[src/rtl/iddr2_ctrl_pkg.sv]
// Shared definitions for the IDDR2 alignment controller.
//   state_t      : FSM state encoding, also exported on the STATE debug port
//   ORI_NORM/SWAP: candidate orientation (0 = Q0 early, 1 = Q1 early)
//   cnt_w()      : counter width for a count limit n ($clog2(n) + 1 bits)
package iddr2_ctrl_pkg;

  typedef enum logic [2:0] {
    ST_IDLE   = 3'd0,
    ST_RESET  = 3'd1,
    ST_FLUSH  = 3'd2,
    ST_HUNT   = 3'd3,
    ST_LOCKED = 3'd4,
    ST_FAIL   = 3'd5
  } state_t;

  localparam logic ORI_NORM = 1'b0;
  localparam logic ORI_SWAP = 1'b1;

  // The extra bit lets a counter hold the limit value itself without wrapping.
  function automatic int cnt_w(input int n);
    return $clog2(n) + 1;
  endfunction

endpackage

[src/rtl/iddr2_pattern_det.sv]
// Training-pattern detector for the IDDR2 bank.
// Classifies each sample as "normal" (Q0 all ones, Q1 all zeros), "swapped"
// (Q0 all zeros, Q1 all ones) or neither, and tracks how many consecutive
// samples of the same orientation have been seen.
// Ports:
//   clk, rst_n  : clock, asynchronous active-low reset
//   en          : count only while high; registers are cleared while low
//   q0, q1      : current IDDR2 sample, one bit per lane
//   match_done  : the current sample completes a run of MATCH_CNT matches
//   cand        : orientation of the run including the current sample
module iddr2_pattern_det
  import iddr2_ctrl_pkg::*;
#(
  parameter int WIDTH     = 8,
  parameter int MATCH_CNT = 16
) (
  input  logic             clk,
  input  logic             rst_n,
  input  logic             en,
  input  logic [WIDTH-1:0] q0,
  input  logic [WIDTH-1:0] q1,
  output logic             match_done,
  output logic             cand
);

  localparam int MW = cnt_w(MATCH_CNT);

  logic [MW-1:0] mcnt, mcnt_nxt;
  logic          cand_q, cand_nxt;
  logic          is_norm, is_swp, ori;

  assign is_norm = (&q0) & ~(|q1);
  assign is_swp  = ~(|q0) & (&q1);
  assign ori     = is_swp ? ORI_SWAP : ORI_NORM;

  always_comb begin
    mcnt_nxt = mcnt;
    cand_nxt = cand_q;
    if (!(is_norm || is_swp)) begin
      mcnt_nxt = '0;
    end else if ((mcnt == '0) || (ori != cand_q)) begin
      // A fresh run starts with this sample as its first match.
      mcnt_nxt = MW'(1);
      cand_nxt = ori;
    end else begin
      mcnt_nxt = mcnt + MW'(1);
    end
  end

  // Lock is decided on the updated count so the FSM leaves HUNT on the
  // same edge that registers the final matching sample.
  assign match_done = en && (mcnt_nxt == MW'(MATCH_CNT));
  assign cand       = cand_nxt;

  always_ff @(posedge clk or negedge rst_n) begin
    if (!rst_n) begin
      mcnt   <= '0;
      cand_q <= ORI_NORM;
    end else if (!en) begin
      mcnt   <= '0;
      cand_q <= ORI_NORM;
    end else begin
      mcnt   <= mcnt_nxt;
      cand_q <= cand_nxt;
    end
  end

endmodule

[src/rtl/iddr2_align_ctrl.sv]
// Sequencing and alignment controller for a bank of WIDTH IDDR2 primitives.
// Pulses the IDDR2 reset, enables capture, trains on a "10" pattern to pick
// the Q0/Q1 order and then streams aligned 2-bit-per-lane words.
// Ports:
//   CLK, RST_N   : clock (also IDDR2 C0), asynchronous active-low reset
//   START        : pulse; starts training from IDLE, LOCKED or FAIL
//   Q0, Q1       : IDDR2 outputs, one bit per lane
//   IDDR_CE      : clock enable to every IDDR2
//   IDDR_R       : synchronous reset to every IDDR2
//   DOUT         : [2i+1] = late sample, [2i] = early sample of lane i
//   DVALID       : DOUT valid
//   DREADY       : downstream ready
//   OVF          : sticky, a valid word was dropped
//   LOCKED, SWAP : alignment achieved, Q1 is the early sample
//   FAIL         : training timed out
//   STATE        : FSM state (debug)
// Handshake: a word transfers on an edge where DVALID & DREADY. The source
// cannot stall, so an edge with DVALID & ~DREADY loses that word and sets
// OVF; a new word is presented every LOCKED cycle regardless of DREADY.
module iddr2_align_ctrl
  import iddr2_ctrl_pkg::*;
#(
  parameter int WIDTH        = 8,
  parameter int RST_CYCLES   = 4,
  parameter int FLUSH_CYCLES = 2,
  parameter int MATCH_CNT    = 16,
  parameter int TIMEOUT      = 1024
) (
  input  logic               CLK,
  input  logic               RST_N,
  input  logic               START,
  input  logic [WIDTH-1:0]   Q0,
  input  logic [WIDTH-1:0]   Q1,
  output logic               IDDR_CE,
  output logic               IDDR_R,
  output logic [2*WIDTH-1:0] DOUT,
  output logic               DVALID,
  input  logic               DREADY,
  output logic               OVF,
  output logic               LOCKED,
  output logic               SWAP,
  output logic               FAIL,
  output logic [2:0]         STATE
);

  localparam int PW = cnt_w((RST_CYCLES > FLUSH_CYCLES) ? RST_CYCLES : FLUSH_CYCLES);
  localparam int TW = cnt_w(TIMEOUT);

  state_t              state;
  logic [PW-1:0]       pcnt;
  logic [TW-1:0]       tcnt;
  logic                match_done, det_cand, start_train;
  logic [2*WIDTH-1:0]  dout_nxt;

  assign STATE = state;

  // START is honoured only where training may (re)start.
  assign start_train = START &&
                       ((state == ST_IDLE) || (state == ST_LOCKED) || (state == ST_FAIL));

  iddr2_pattern_det #(
    .WIDTH     (WIDTH),
    .MATCH_CNT (MATCH_CNT)
  ) u_det (
    .clk        (CLK),
    .rst_n      (RST_N),
    .en         (state == ST_HUNT),
    .q0         (Q0),
    .q1         (Q1),
    .match_done (match_done),
    .cand       (det_cand)
  );

  always_comb begin
    dout_nxt = '0;
    for (int i = 0; i < WIDTH; i++) begin
      dout_nxt[2*i]   = SWAP ? Q1[i] : Q0[i];
      dout_nxt[2*i+1] = SWAP ? Q0[i] : Q1[i];
    end
  end

  always_ff @(posedge CLK or negedge RST_N) begin
    if (!RST_N) begin
      state   <= ST_IDLE;
      pcnt    <= '0;
      tcnt    <= '0;
      IDDR_CE <= 1'b0;
      IDDR_R  <= 1'b0;
      DOUT    <= '0;
      DVALID  <= 1'b0;
      OVF     <= 1'b0;
      LOCKED  <= 1'b0;
      SWAP    <= 1'b0;
      FAIL    <= 1'b0;
    end else begin
      DVALID <= 1'b0;
      if (DVALID && !DREADY) OVF <= 1'b1;

      if (start_train) begin
        state   <= ST_RESET;
        pcnt    <= '0;
        tcnt    <= '0;
        IDDR_R  <= 1'b1;
        IDDR_CE <= 1'b0;
        LOCKED  <= 1'b0;
        SWAP    <= 1'b0;
        FAIL    <= 1'b0;
        OVF     <= 1'b0;
      end else begin
        case (state)
          ST_RESET: begin
            if (pcnt == PW'(RST_CYCLES - 1)) begin
              state   <= ST_FLUSH;
              pcnt    <= '0;
              IDDR_R  <= 1'b0;
              IDDR_CE <= 1'b1;
            end else begin
              pcnt <= pcnt + PW'(1);
            end
          end
          ST_FLUSH: begin
            if (pcnt == PW'(FLUSH_CYCLES - 1)) begin
              state <= ST_HUNT;
              pcnt  <= '0;
              tcnt  <= '0;
            end else begin
              pcnt <= pcnt + PW'(1);
            end
          end
          ST_HUNT: begin
            // Lock takes priority over a timeout on the same cycle.
            if (match_done) begin
              state  <= ST_LOCKED;
              LOCKED <= 1'b1;
              SWAP   <= det_cand;
            end else if (tcnt == TW'(TIMEOUT - 1)) begin
              state   <= ST_FAIL;
              FAIL    <= 1'b1;
              IDDR_CE <= 1'b0;
            end else begin
              tcnt <= tcnt + TW'(1);
            end
          end
          ST_LOCKED: begin
            DOUT   <= dout_nxt;
            DVALID <= 1'b1;
          end
          ST_IDLE, ST_FAIL: begin
          end
          default: begin
            state   <= ST_IDLE;
            IDDR_CE <= 1'b0;
            IDDR_R  <= 1'b0;
          end
        endcase
      end
    end
  end

endmodule
[config.mk]
export PLATFORM = asap7
export DESIGN_NAME = iddr2_align_ctrl
export DESIGN_NICKNAME = d
export VERILOG_FILES = /design/src/rtl/iddr2_ctrl_pkg.sv /design/src/rtl/iddr2_pattern_det.sv /design/src/rtl/iddr2_align_ctrl.sv
export SDC_FILE = /design/constraint.sdc
export NUM_CORES = 1
export LEC_CHECK = 0
export ABC_AREA = 1
export BUFFER_PORTS_ARGS = -buffer_cell BUFx2_ASAP7_75t_R
export CAP_MARGIN = 20
export CORE_UTILIZATION = 50
export CORNER = TC
export DETAILED_ROUTE_END_ITERATION = 8
export GPL_TIMING_DRIVEN = 0
export PLACE_DENSITY = 0.72
export SLEW_MARGIN = 25
export SYNTH_ARGS = -nofsm -noshare
export SYNTH_HDL_FRONTEND = slang
export SYNTH_SLANG_ARGS = --single-unit
[constraint.sdc]
# times in ps, capacitances in fF
create_clock -name CLK -period 390 [get_ports CLK]
set_input_delay 58.5 -clock CLK [delete_from_list [all_inputs] [get_ports CLK]]
set_output_delay 58.5 -clock CLK [all_outputs]
set_load 2 [all_outputs]
-- After elaboration in Yosys (flattened, before gate mapping)
Cells that the tools add are included.
- logic and storage cells: 131
- bits in registers: 46
- output and inout port bits: 26
- bitwise operators: 5
- add/subtract/negate cells: 3
- equality and inequality tests: 20
- reduce and logical (&&, ||, !) cells: 30
- muxes and demuxes: 60
- operator list (kind ; count):
    11-bit two-way mux ; 4
    1-bit two-way mux ; 40
    3-bit two-way mux ; 8
    11-bit one-hot mux with 2 select lines ; 1
    8-bit AND reduction ; 2
    8-bit OR reduction ; 2
    5-bit two-way mux ; 3
    3-bit inequality test (second input constant) ; 5
    3-bit one-hot mux with 4 select lines ; 1
    4-bit AND reduction ; 3
    11-bit by 1-bit adder with 11-bit output (second input constant) ; 1
    11-bit by 10-bit equality test with 1-bit output (second input constant) ; 1
    3-bit by 2-bit equality test with 1-bit output (second input constant) ; 3
    2-bit by 1-bit inequality test with 1-bit output (second input constant) ; 4
    2-bit nonzero test ; 4
    3-bit by 1-bit equality test with 1-bit output (second input constant) ; 2
    3-bit equality test (second input constant) ; 2
    3-bit one-hot mux with 2 select lines ; 1
    2-bit AND reduction ; 3
    3-bit nonzero test ; 2
    5-bit by 1-bit adder with 5-bit output (second input constant) ; 1
    5-bit equality test (second input constant) ; 1
    5-bit zero test ; 1
    5-bit OR reduction ; 1
    14 further kinds ; 22

-- Logic depth before layout (Yosys ltp)
Gate-level depths: netlist (run 1).
- depth in word-level cells: 13
- mapped depth: 13
- gate-level depth less buffers: 12

-- Modules after synthesis
A second synthesis (run 1) with hierarchy kept.
- cell total of the unflattened synthesis: 376
- area total of the unflattened synthesis: 47.837 µm²
- by module, submodules not included (module ; sequential area each (µm²) ; cells an instance ; times used ; area each (µm²)):
    iddr2_align_ctrl ; 15.163 ; 292 ; 1 ; 37.806
    iddr2_pattern_det ; 2.274 ; 84 ; 1 ; 10.031

-- Least setup slack after synthesis (run 1)
Ideal clock, no wire load.
- kind: reg-to-reg
- start point: register state[0], in the netlist STATE[0]
- end point: register tcnt[1]
- cell stages (with the launch flop): 12
- clock period less this slack: 326.4 ps
- arrival time: 303.5 ps
- path slack: 63.6 ps
- required time: 367.1 ps
- buffers on the path: 1
- cell sequence: DFFASRHQNx1 > INVx3 > AND3x1 > BUFx3 > INVx1 > NOR2x1 > NAND2x2 > INVx2 > NAND2x1 > OAI21x1 > OAI21x1 > NAND2x1
- longest elaborated chain between the ends: 6
- elaborated cells between the ends (all ways): 16
- those cells by class: eq/ne (7); mux (2); reduce/logical (7)
- RTL lines (item ; RTL line ; source):
    from (decl) ; iddr2_align_ctrl.sv:49 ; state_t state;
    from (signal assigned) ; iddr2_align_ctrl.sv:84 ; state <= ST_IDLE;
    from (signal assigned) ; iddr2_align_ctrl.sv:100 ; state <= ST_RESET;
    from (signal assigned) ; iddr2_align_ctrl.sv:113 ; state <= ST_FLUSH;
    3-bit equality test or 3-bit zero test (tied branches) ; iddr2_align_ctrl.sv:59 ; ((state == ST_IDLE) || (state == ST_LOCKED) || (state == ST_FAIL));
    1-bit logical OR (2 in a row) ; iddr2_align_ctrl.sv:59 ;
    1-bit logical AND ; iddr2_align_ctrl.sv:58 ; assign start_train = START &&
    3-bit inequality test (no source line) or 3-bit nonzero test (tied branches) ; -- ;
    4-bit AND reduction (no source line) ; -- ;
    to (signal assigned) ; iddr2_align_ctrl.sv:141 ; tcnt <= tcnt + TW'(1);
    to (decl) ; iddr2_align_ctrl.sv:51 ; logic [TW-1:0] tcnt;
Several ways; a longest one is shown, not always the timed one.
A chain may end at the register's enable or synchronous reset.

-- Worst setup path in the final report (run 1)
- start point: register state[0], in the netlist STATE[0]
- end point: register tcnt[7]
The elaborated chain is that of the path after synthesis.

==> reports/results.tsv, run 1 <==
stage	metric	value	unit
cells_and_area	area_growth	16.59	%
setup_path	end_kind	flip-flop	
clock_network	clockRootBuffer	BUFx2	
clock_network	cts_buffer_depth	2	
synth	ys_types	29	
cells_and_area	final_util	60.05	%
synth	avgSynthCellArea	0.1240	µm²
clock_network	cts_tree	done	
timing	setup_tns	0	ps
synth	synth_top_area_share	35.25	%
setup_path	cp-start-kind	flip-flop	
synth	ys_warn_count	1	
drt	drt-pass1-iter-count	4	
timing	maxSlewHeadroom	33.74	%
cells_and_area	num_antenna_cells	0	
synth	netlist_instances	399	
clock_network	cts_sinks	46	
drt	vias	3602	
pwr	peakVddDrop	4307	µV
drt	m2_length	333	µm
setup_path	rr_worst_depth	11	
timing	skew	7.241	ps
grt	grt_util_all_layers	8.057	%
place	post_dp_cell_area	56.82	µm²
worst_hold_path	holdPathStages	2	
timing	slew_violations	0	
clock_network	cts_buffers	5	
worst_hold_path	min_from	START	
clock_network	ctsResizeCount	0	
timing	rsz0062_at_grt	false	
cells_and_area	drive_above_1_share	24.75	%
place	port_buffers	45	
drt	wl_m3	449	µm
drt	drc	0	
cells_and_area	multi_input_area	27.47	µm²
floorplan	initial_core_util	51.50	%
synth	yosys.area.top_type	DFFASRHQNx1	
cells_and_area	nFillCells	556	
floorplan	ios	46	
floorplan	core_area	96.05	µm²
clock_network	cts.clk_slew.worst_paths	49	ps
drt	wl_m4	74	µm
setup_path	critPathMaxStageDelay	85	ps
grt	grt_max_degree	47	
timing	worst_pin_slew	212.0	ps
timing	min_period_over_period	94.52	%
grt	grt_pass1_wl	1494	µm
drt	highest_layer	M5	
timing	min_period	368.6	ps
cells_and_area	finalNonFillerCells	569	
drt	via_per_inst	6.330	
place	place_inst	561	
clock_network	clock_latency	59	ps
outcome	outcome	completed	
floorplan	die-area	142.7	µm²
setup_path	crit_chain	INVx3, AND3x1, BUFx3, INVx1, NOR2x1, NAND2x2, INVx2, NAND2x1, OAI21x1, OAI21x1, NAND2x1	
timing	clock.fmax	2713	MHz
timing	finalSetupViolCount	0	
job	maxCapViolations	0	
drt	totalWireLength	894	µm
setup_path	worstPathRequired	429	ps
cells_and_area	final_nets	516	
synth	syn_area	49.47	µm²
pwr	power.total	0.5517	mW
drt	drtIter0Drc	73	
floorplan	die_w	11.95	µm
clock_network	htreeDepth	2	
grt	grt.overflow.total	0	
grt	grt_pass1_vias	3387	
pwr	power_density	9565	nW/µm²
setup_path	critical_path.slowest_cell	DFFASRHQNx1	
drt	wire_per_inst	1.571	µm
setup_path	crit_type	flip-flop to flip-flop	
setup_path	reg2reg_from	STATE[0]$_DFFE_PN0P_	
synth	synth.top_cells.by_area	DFFASRHQNx1, NAND2x1, INVx1	
clock_network	cts_setup_buffers	0	
clock_network	cts_hold_buf	0	
place	hpwlAfterDp	711.7	µm
cells_and_area	final_common_cell	INVx1	
floorplan	fp-row-count	36	
cells_and_area	mostFrequentLayoutCells	INVx1, NAND2x1, BUFx2, DFFASRHQNx1, TIEHIx1	
place	gp_congestion	0.5273	
setup_path	crit_path_max_fanout	10	
worst_hold_path	min_to	IDDR_R$_DFFE_PN0P_	
cells_and_area	final_cell_area	57.68	µm²
floorplan	fp.dieH	11.95	µm
synth	synth-seq-area-share	35.25	%
timing	hold_violations	0	
setup_path	r2r_end	tcnt[7]$_DFFE_PN0P_	
pwr	p_leak	40.08	nW
setup_path	r2r_slack	21	ps
cells_and_area	ff_latch_area	17.44	µm²
worst_hold_path	hold_path_class	primary input to flip-flop	
drt	final_antenna_net_count	0	
synth	synth_seq_cells	46	
setup_path	arrival	408	ps
per-stage QoR:
stage | setup WS [ps] | hold WS, ps
finish | 21.37 | 12.05
global route | 5.174 | 9.013
CTS | 23.75 | 10.40
detailed placement | 21.67 | 59.35
global placement | 25.31 | 59.07
floorplan | 63.63 | 37.34
flip-flops by register name, summed over array words and instances, names as in the netlist:
name	cells
STATE	3
u_det.cand_q	1
OVF	1
IDDR_CE	1
LOCKED	1
pcnt	3
tcnt	11
DVALID	1
SWAP	1
FAIL	1
u_det.mcnt	5
IDDR_R	1
DOUT	16
worst max-delay path, delay by kind of cell, from the launching register on:
kind,cells,cell delay [ps]
DFF,1,85
AOI/OAI and AO/OA,2,77
buffers and inverters,4,89
and+or+nand+nor,5,93
how the worst max path moves through the flow:
stage / startpoint / endpoint / slack (ps) / cells past startpoint
global route: STATE[0]$_DFFE_PN0P_ / tcnt[8]$_DFFE_PN0P_ / 5 / 11
floorplan: STATE[0]$_DFFE_PN0P_ / tcnt[1]$_DFFE_PN0P_ / 64 / 11
detailed placement: Q1[2] / tcnt[7]$_DFFE_PN0P_ / 22 / 12
global placement: Q1[2] / tcnt[7]$_DFFE_PN0P_ / 25 / 12
CTS: STATE[0]$_DFFE_PN0P_ / tcnt[7]$_DFFE_PN0P_ / 24 / 11
finish: STATE[0]$_DFFE_PN0P_ / tcnt[7]$_DFFE_PN0P_ / 21 / 11
cell type report:
class,count,share of cell area (%)
Multi-Input combinational cell,260,47.62
Inverter,81,6.269
Timing Repair Buffer,45,5.688
Tie cell,46,3.488
Tap cell,72,3.640
Sequential cell,46,30.23
Clock buffer,5,0.6320
Clock inverter,3,0.8595
Buffer,11,1.567
cell families after synthesis:
logic type      Yosys count  synth area share (%)
flops                    46                 35.25
simple gates            168                 35.19
other cells               1               0.08842
buf+inv                  92                 9.136
compound gates           90                 19.69
xor+xnor                  2                0.6484
synth_stat cells:
master / count
NAND2x2: 6
INVx1: 77
AND3x1: 14
INVx3: 1
AOI21x1: 12
AND2x2: 8
AO21x1: 24
TIEHIx1: 1
INVx2: 3
AND2x4: 3
XOR2x2: 2
NAND3x2: 1
NOR2x1: 37
DFFASRHQNx1: 46
NOR3x1: 5
NAND2x1: 64
BUFx2: 8
OAI22x1: 1
OAI21x1: 28
AO32x1: 1
OR3x1: 2
AND4x1: 3
AND4x2: 3
BUFx3: 2
NAND3x1: 14
OA21x2: 6
NOR2x2: 8
OA211x2: 18
BUFx6f: 1
report_power, final:
part	internal (mW)	switching (mW)	total, mW
Combinational	0.116	0.188	0.304
Sequential	0.158	0.0212	0.179
Clock	0.0178	0.0514	0.0692
Total	0.291	0.261	0.552
routing by layer:
metal / vias to the layer above / global-route usage, %
M2: 1950 / 18.91
M7: - / 0
M1: 1409 / -
M6: 0 / 0
M4: 35 / 1.783
M3: 208 / 16.49
M5: 0 / 2.174
No activity file was read; power rests on OpenSTA's default activity.
==> run 2, diff against run 1 <==
Settings changed: CORE_UTILIZATION 50 to 38, PLACE_DENSITY 0.72 to not set, SYNTH_HIERARCHICAL set to 1, SYNTH_MINIMUM_KEEP_SIZE set to 0.
==> reports/results.tsv, run 2 <==
stage	metric	value	unit	change
synth	ys.flop_type	DFFASRHQNx1		unchanged
place	gp_congestion	0.5406		was 0.5273
drt	drc	0		unchanged
clock_network	clockRootBuffer	BUFx4		was BUFx2
drt	totalWireLength	825	µm	was 894 µm
pwr	intPower	0.3334	mW	was 0.2910 mW
timing	skew	4.452	ps	was 7.241 ps
pwr	switching_share	46.05	%	was 47.24%
synth	synth_seq_cells	46		unchanged
pwr	power.total	0.6180	mW	was 0.5517 mW
synth	synth.top_cells.by_area	DFFASRHQNx1, NOR2x1, AO21x1		was DFFASRHQNx1, NAND2x1, INVx1
cells_and_area	final_util	46.46	%	was 60.05%
drt	final_antenna_net_count	0		unchanged
floorplan	fp-row-count	41		was 36
synth	synth_xor_xnor_area_share	2.012	%	was 0.6484%
clock_network	cts_sinks	46		unchanged
timing	setup_slack	26.64	ps	was 21.37 ps
grt	grt.overflow.total	0		unchanged
synth	yosysMostFrequentCell	NOR2x1		was INVx1
floorplan	fp.dieH	13.22	µm	was 11.95 µm
cells_and_area	num_antenna_cells	0		unchanged
clock_network	cts_hold_buf	0		unchanged
setup_path	worstPathRequired	432	ps	was 429 ps
synth	netlist_instances	376		was 399
floorplan	core_area	123.7	µm²	was 96.05 µm²
clock_network	cts_buffer_depth	2		unchanged
synth	synthArstFlopShare	100.0	%	unchanged
cells_and_area	nFillCells	663		was 556
drt	vias	3206		was 3602
synth	synth-seq-area-share	36.45	%	was 35.25%
cells_and_area	largestRegisters	DOUT x16, tcnt x11, u_det/mcnt x5		was DOUT x16, tcnt x11, u_det.mcnt x5
grt	grt_util_all_layers	6.057	%	was 8.057%
timing	worst_pin_slew	94.30	ps	was 212.0 ps
cells_and_area	ff_latch_area	17.44	µm²	unchanged
floorplan	ios	46		unchanged
place	hpwlAfterDp	643.1	µm	was 711.7 µm
drt	via_per_inst	5.684		was 6.330
synth	synth_fa_ha_area_share	0	%	unchanged
floorplan	die_w	13.22	µm	was 11.95 µm
pwr	clkPwrFrac	14.1	%	was 12.5%
timing	clock.fmax	2752	MHz	was 2713 MHz
clock_network	cts.clk_slew.worst_paths	28	ps	was 49 ps
setup_path	r2r_slack	27	ps	was 21 ps
pwr	power_frac_comb	55.5	%	was 55.0%
floorplan	initial_core_util	38.66	%	was 51.50%
synth	synth_comb_area_leader	simple AND/OR/NAND/NOR gates		unchanged
pwr	seqPwrFrac	30.4	%	was 32.4%
cells_and_area	final_cell_area	57.49	µm²	was 57.68 µm²
timing	maxSlewHeadroom	70.53	%	was 33.74%
synth	synthTopCellsByCount	NOR2x1, INVx1, DFFASRHQNx1		was INVx1, NAND2x1, DFFASRHQNx1
job	maxCapViolations	0		unchanged
timing	min_period	363.4	ps	was 368.6 ps
grt	grt_pass1_vias	3132		was 3387
clock_network	cts_tree	done		unchanged
cells_and_area	multi_input_area	26.40	µm²	was 27.47 µm²
pwr	peakVddDrop	6757	µV	was 4307 µV
setup_path	crit_type	flip-flop to flip-flop		unchanged
drt	drt-pass1-iter-count	3		was 4
cells_and_area	regMostFlops	DOUT		unchanged
cells_and_area	final_nets	501		was 516
synth	avgSynthCellArea	0.1272	µm²	was 0.1240 µm²
cells_and_area	final_common_cell	NOR2x1		was INVx1
timing	rsz0062_at_grt	false		unchanged
cells_and_area	mostFrequentLayoutCells	NOR2x1, INVx1, BUFx2, DFFASRHQNx1, TIEHIx1		was INVx1, NAND2x1, BUFx2, DFFASRHQNx1, TIEHIx1
synth	synth_compound_area_share	16.95	%	was 19.69%
timing	min_period_over_period	93.17	%	was 94.52%
timing	finalSetupViolCount	0		unchanged
place	post_dp_cell_area	55.48	µm²	was 56.82 µm²
pwr	power_density	10750	nW/µm²	was 9565 nW/µm²
pwr	p_leak	39.45	nW	was 40.08 nW
timing	slew_violations	0		unchanged
drt	wire_per_inst	1.463	µm	was 1.571 µm
cells_and_area	drive_above_1_share	28.01	%	was 24.75%
setup_path	end_kind	flip-flop		unchanged
synth	ys_warn_count	33		was 1
clock_network	ctsResizeCount	0		unchanged
setup_path	crit_path_max_fanout	4		was 10
worst_hold_path	hold_path_class	primary input to asynchronous set/reset pin		was primary input to flip-flop
outcome	outcome	completed		unchanged
clock_network	cts_buffers	5		unchanged
synth	synth_top_area_share	36.45	%	was 35.25%
timing	hold_violations	0		unchanged
clock_network	clock_latency	60	ps	was 59 ps
floorplan	die-area	174.7	µm²	was 142.7 µm²
clock_network	htreeDepth	2		unchanged
grt	grt_max_degree	47		unchanged
setup_path	arrival	406	ps	was 408 ps
grt	grt_pass1_wl	1412	µm	was 1494 µm
cells_and_area	area_growth	20.18	%	was 16.59%
cells_and_area	largest_register_ffs	16		unchanged
synth	synthSimpleGateAreaFrac	36.24	%	was 35.19%
setup_path	cp-start-kind	flip-flop		unchanged
synth	ys_types	29		unchanged
pwr	p_switching	0.2846	mW	was 0.2606 mW
synth	syn_area	47.84	µm²	was 49.47 µm²
drt	drtIter0Drc	49		was 73
synth	yosys.area.top_type	DFFASRHQNx1		unchanged
place	port_buffers	45		unchanged
place	dp_slack	-39.26	ps	was 21.67 ps
-- run 2: layer usage --
metal / vias to the layer above / GRT usage (%) / wire, µm
M1: 1319 / - / -
M5: 0 / 2.085 / 30
M2: 1746 / 14.35 / 353
M7: - / 0 / 0
M3: 110 / 11.88 / 397
M6: 0 / 0 / 0
M4: 31 / 1.424 / 43
-- run 2: per-stage QoR --
| stage | TNS [ps] | std cells | hold WS [ps] |
|---|---|---|---|
| floorplan | -4.338 | 420 | 37.34 |
| global placement | -262.5 | 547 | 55.82 |
| CTS | 0 | 558 | 21.50 |
| global route | 0 | 564 | 5.166 |
| detailed placement | -256.6 | 547 | 56.39 |
| finish | 0 | 564 | 3.340 |
-- run 2: what timing repair did --
| item | CTS | global route |
|---|---|---|
| setup buffers | 3 | 4 |
| pin swaps | 0 | 1 |
| endpoints found under the setup margin | 14 | 9 |
| endpoints found under the hold margin | 0 | 0 |
-- run 2: cell type report --
class	count	share of cell area [%]
clock buffers	6	1.243
inverters	69	5.706
multi-input cells	251	45.93
flip-flops and latches	46	30.33
repair buffers	54	7.634
clock inverters	2	0.3297
well taps	82	4.159
tie cells	46	3.500
plain buffers	8	1.167
-- run 2: worst paths after layout --
| check | startpoint | endpoint | cells after the start |
|---|---|---|---|
| max in group asynchronous | RST_N | STATE[1]$_DFFE_PN0P_ | 3 |
| worst max register to register | u_det/mcnt[0]$_DFF_PN0_ | tcnt[1]$_DFFE_PN0P_ | 13 |
| min in group CLK | DREADY | OVF$_DFFE_PN0P_ | 4 |
| worst min register to register | tcnt[10]$_DFFE_PN0P_ | tcnt[10]$_DFFE_PN0P_ | 1 |
| worst max-delay path | u_det/mcnt[0]$_DFF_PN0_ | tcnt[1]$_DFFE_PN0P_ | 13 |
| worst min-delay path | RST_N | DOUT[5]$_DFFE_PN0P_ | 1 |
-- run 2: power groups by stage --
stage	logic [mW]	clock network, mW	registers (mW)
6_report	0.343	0.0871	0.188
5_1_grt	0.364	0.0934	0.190
4_1_cts	0.338	0.0896	0.188
3_5_place_dp	0.328	0	0.194
3_3_place_gp	0.326	0	0.194
2_1_floorplan	0.261	0	0.192
-- run 2: worst max-delay path, cell delays in order, from the launching register on --
cell and delay (ps):
DFFASRHQNx1 82, NOR2x2 23, NAND2x1 20, NOR2x1 14, XOR2x2 34, INVx1 7
AND2x2 22, NAND2x2 16, NOR2x2 16, INVx3 14, NOR3x1 24, NOR3x1 39
NAND3x1 17, NAND2x1 14
-- run 2: cells by family (layout without fill, tap and decap cells) --
logic type	after synthesis	in the layout
simple gates	166	166
compound gates	79	79
buf+inv	77	139
flops	46	46
xor+xnor	6	6
other cells	2	46
==> run 3, diff against run 2 <==
Settings changed: CORE_UTILIZATION 38 to 55, PLACE_DENSITY set to 0.78.
==> reports/results.tsv, run 3 (synthesized netlist as in run 2, its figures left out) <==
stage	metric	value	unit	change
drt	drt-pass1-iter-count	3		unchanged
drt	drtIter0Drc	36		was 49
drt	m2_length	296	µm	was 353 µm
cells_and_area	largest_register_ffs	16		unchanged
setup_path	r2r_end	tcnt[3]$_DFFE_PN0P_		was tcnt[1]$_DFFE_PN0P_
grt	grt_util_all_layers	7.898	%	was 6.057%
setup_path	reg2reg_from	STATE[2]$_DFFE_PN0P_		was u_det/mcnt[0]$_DFF_PN0_
clock_network	cts_sinks	46		unchanged
place	post_dp_cell_area	55.07	µm²	was 55.48 µm²
timing	setup_tns	0	ps	unchanged
pwr	seqPwrFrac	30.6	%	was 30.4%
cells_and_area	num_antenna_cells	0		unchanged
timing	rsz0062_at_grt	false		unchanged
pwr	switching_share	45.62	%	was 46.05%
floorplan	ios	46		unchanged
floorplan	die_w	11.33	µm	was 13.22 µm
drt	final_antenna_net_count	0		unchanged
grt	grt.overflow.total	0		unchanged
drt	wl_m3	393	µm	was 397 µm
pwr	p_switching	0.2793	mW	was 0.2846 mW
cells_and_area	mostFrequentLayoutCells	NOR2x1, INVx1, BUFx2, DFFASRHQNx1, TIEHIx1		unchanged
setup_path	critical_path.slowest_cell	DFFASRHQNx1		unchanged
clock_network	cts_buffers	5		unchanged
timing	skew	6.849	ps	was 4.452 ps
timing	min_period	370.2	ps	was 363.4 ps
cells_and_area	regMostFlops	DOUT		unchanged
clock_network	cts_hold_buf	0		unchanged
floorplan	core_area	85.26	µm²	was 123.7 µm²
timing	hold_ws	20.46	ps	was 3.340 ps
setup_path	r2r_slack	20	ps	was 27 ps
grt	grt_pass1_wl	1333	µm	was 1412 µm
cells_and_area	largestRegisters	DOUT x16, tcnt x11, u_det/mcnt x5		unchanged
timing	finalSetupViolCount	0		unchanged
place	port_buffers	45		unchanged
cells_and_area	final_common_cell	NOR2x1		unchanged
clock_network	cts.clk_slew.worst_paths	44	ps	was 28 ps
setup_path	critPathMaxStageDelay	64	ps	was 82 ps
timing	min_period_over_period	94.92	%	was 93.17%
floorplan	fp-row-count	34		was 41
timing	slew_violations	0		unchanged
grt	grt_max_degree	47		unchanged
place	gp_congestion	0.5905		was 0.5406
place	hpwlAfterDp	625.4	µm	was 643.1 µm
setup_path	crit_path_max_fanout	10		was 4
setup_path	rr_worst_depth	13		unchanged
outcome	outcome	completed		unchanged
clock_network	clock_latency	57	ps	was 60 ps
timing	clock.fmax	2701	MHz	was 2752 MHz
pwr	intPower	0.3329	mW	was 0.3334 mW
timing	maxSlewHeadroom	36.46	%	was 70.53%
cells_and_area	area_growth	18.65	%	was 20.18%
setup_path	cp-start-kind	flip-flop		unchanged
drt	vias	3225		was 3206
drt	wire_per_inst	1.420	µm	was 1.463 µm
drt	drc	0		unchanged
drt	totalWireLength	781	µm	was 825 µm
pwr	power.total	0.6122	mW	was 0.6180 mW
clock_network	clockRootBuffer	BUFx2		was BUFx4
pwr	clkPwrFrac	13.3	%	was 14.1%
floorplan	fp.dieH	11.33	µm	was 13.22 µm
grt	grt_pass1_vias	3181		was 3132
floorplan	die-area	128.3	µm²	was 174.7 µm²
clock_network	htreeDepth	2		unchanged
setup_path	crit_type	flip-flop to flip-flop		unchanged
job	maxCapViolations	0		unchanged
setup_path	arrival	410	ps	was 406 ps
pwr	power_density	10790	nW/µm²	was 10750 nW/µm²
setup_path	crit_chain	BUFx3, NAND2x2, NOR2x2, INVx2, AOI21x1, AND2x2, NAND2x2, NOR2x2, INVx3, NOR3x1, NOR3x1, NAND3x1, NAND2x1		was NOR2x2, NAND2x1, NOR2x1, XOR2x2, INVx1, AND2x2, NAND2x2, NOR2x2, INVx3, NOR3x1, NOR3x1, NAND3x1, NAND2x1
worst_hold_path	min_from	DREADY		
pwr	p_leak	39.00	nW	was 39.45 nW
drt	via_per_inst	5.864		was 5.684
pwr	power_frac_comb	56.1	%	was 55.5%
cells_and_area	final_nets	501		unchanged
worst_hold_path	holdPathStages	4		
cells_and_area	final_cell_area	56.76	µm²	was 57.49 µm²
timing	worst_pin_slew	203.3	ps	was 94.30 ps
pwr	peakVddDrop	3532	µV	was 6757 µV
cells_and_area	nFillCells	473		was 663
drt	wl_m4	64	µm	was 43 µm
setup_path	worstPathRequired	430	ps	was 432 ps
clock_network	cts_buffer_depth	2		unchanged
floorplan	initial_core_util	56.10	%	was 38.66%
clock_network	cts_tree	done		unchanged
setup_path	end_kind	flip-flop		unchanged
worst_hold_path	min_to	OVF$_DFFE_PN0P_		
worst_hold_path	hold_path_class	primary input to flip-flop		was primary input to asynchronous set/reset pin
timing	hold_violations	0		unchanged
cells_and_area	drive_above_1_share	28.01	%	unchanged
run 3: timing repair:
| item | 4_1_cts | 5_1_grt |
|---|---|---|
| endpoints found under the setup margin | 14 | 10 |
| pin swaps | 0 | 1 |
| resized for setup | 0 | 0 |
| setup buffers | 3 | 6 |
run 3: worst max-delay path by stage:
stage | startpoint | end | cells after the start
global route | STATE[2]$_DFFE_PN0P_ | tcnt[3]$_DFFE_PN0P_ | 13
floorplan | STATE[0]$_DFFE_PN0P_ | tcnt[0]$_DFFE_PN0P_ | 13
detailed placement | STATE[0]$_DFFE_PN0P_ | tcnt[0]$_DFFE_PN0P_ | 13
CTS | STATE[2]$_DFFE_PN0P_ | tcnt[3]$_DFFE_PN0P_ | 13
global placement | STATE[0]$_DFFE_PN0P_ | tcnt[0]$_DFFE_PN0P_ | 13
finish | STATE[2]$_DFFE_PN0P_ | tcnt[3]$_DFFE_PN0P_ | 13
run 3: final cells by class:
cell class	count	area, µm²	share of cell area [%]
Tie cell	46	2.012	3.545
Clock buffer	7	0.7727	1.361
Clock inverter	1	0.07290	0.1284
Buffer	8	0.6707	1.182
Inverter	69	3.281	5.780
Tap cell	68	1.983	3.493
Timing Repair Buffer	54	4.126	7.269
Multi-Input combinational cell	251	26.40	46.52
Sequential cell	46	17.44	30.72
run 3: layer usage:
layer | part of all wire, % | global-route usage (%) | vias to the layer above
M4 | 8.2 | 1.606 | 28
M2 | 38 | 17.56 | 1729
M1 | - | - | 1319
M5 | 3.5 | 2.265 | 0
M3 | 50 | 16.93 | 149
M6 | 0 | 0 | 0
M7 | 0 | 0 | -
run 3: worst max-delay path, delay by kind of cell (launching register included):
| kind | cells | cell delay [ps] |
|---|---|---|
| flip-flops | 1 | 64 |
| buffers and inverters | 3 | 58 |
| AND/OR/NAND/NOR | 9 | 213 |
| AO/OA/AOI/OAI | 1 | 12 |
run 3: metrics by stage:
step / worst slack (ps) / util (%) / cells
after global routing: 0.3690 / 66.57 / 550
after CTS: 6.111 / 65.95 / 544
final: 19.79 / 66.57 / 550
after global placement: -34.62 / 64.59 / 533
after detailed placement: -35.87 / 64.59 / 533
after floorplan: -4.338 / - / 420
run 3: power groups by stage:
stage / clock, mW / sequential [mW] / combinational, mW
after global routing: 0.0859 / 0.190 / 0.363
after global placement: 0 / 0.194 / 0.323
final: 0.0813 / 0.187 / 0.343
after CTS: 0.0826 / 0.188 / 0.336
after detailed placement: 0 / 0.194 / 0.326
after floorplan: 0 / 0.192 / 0.261
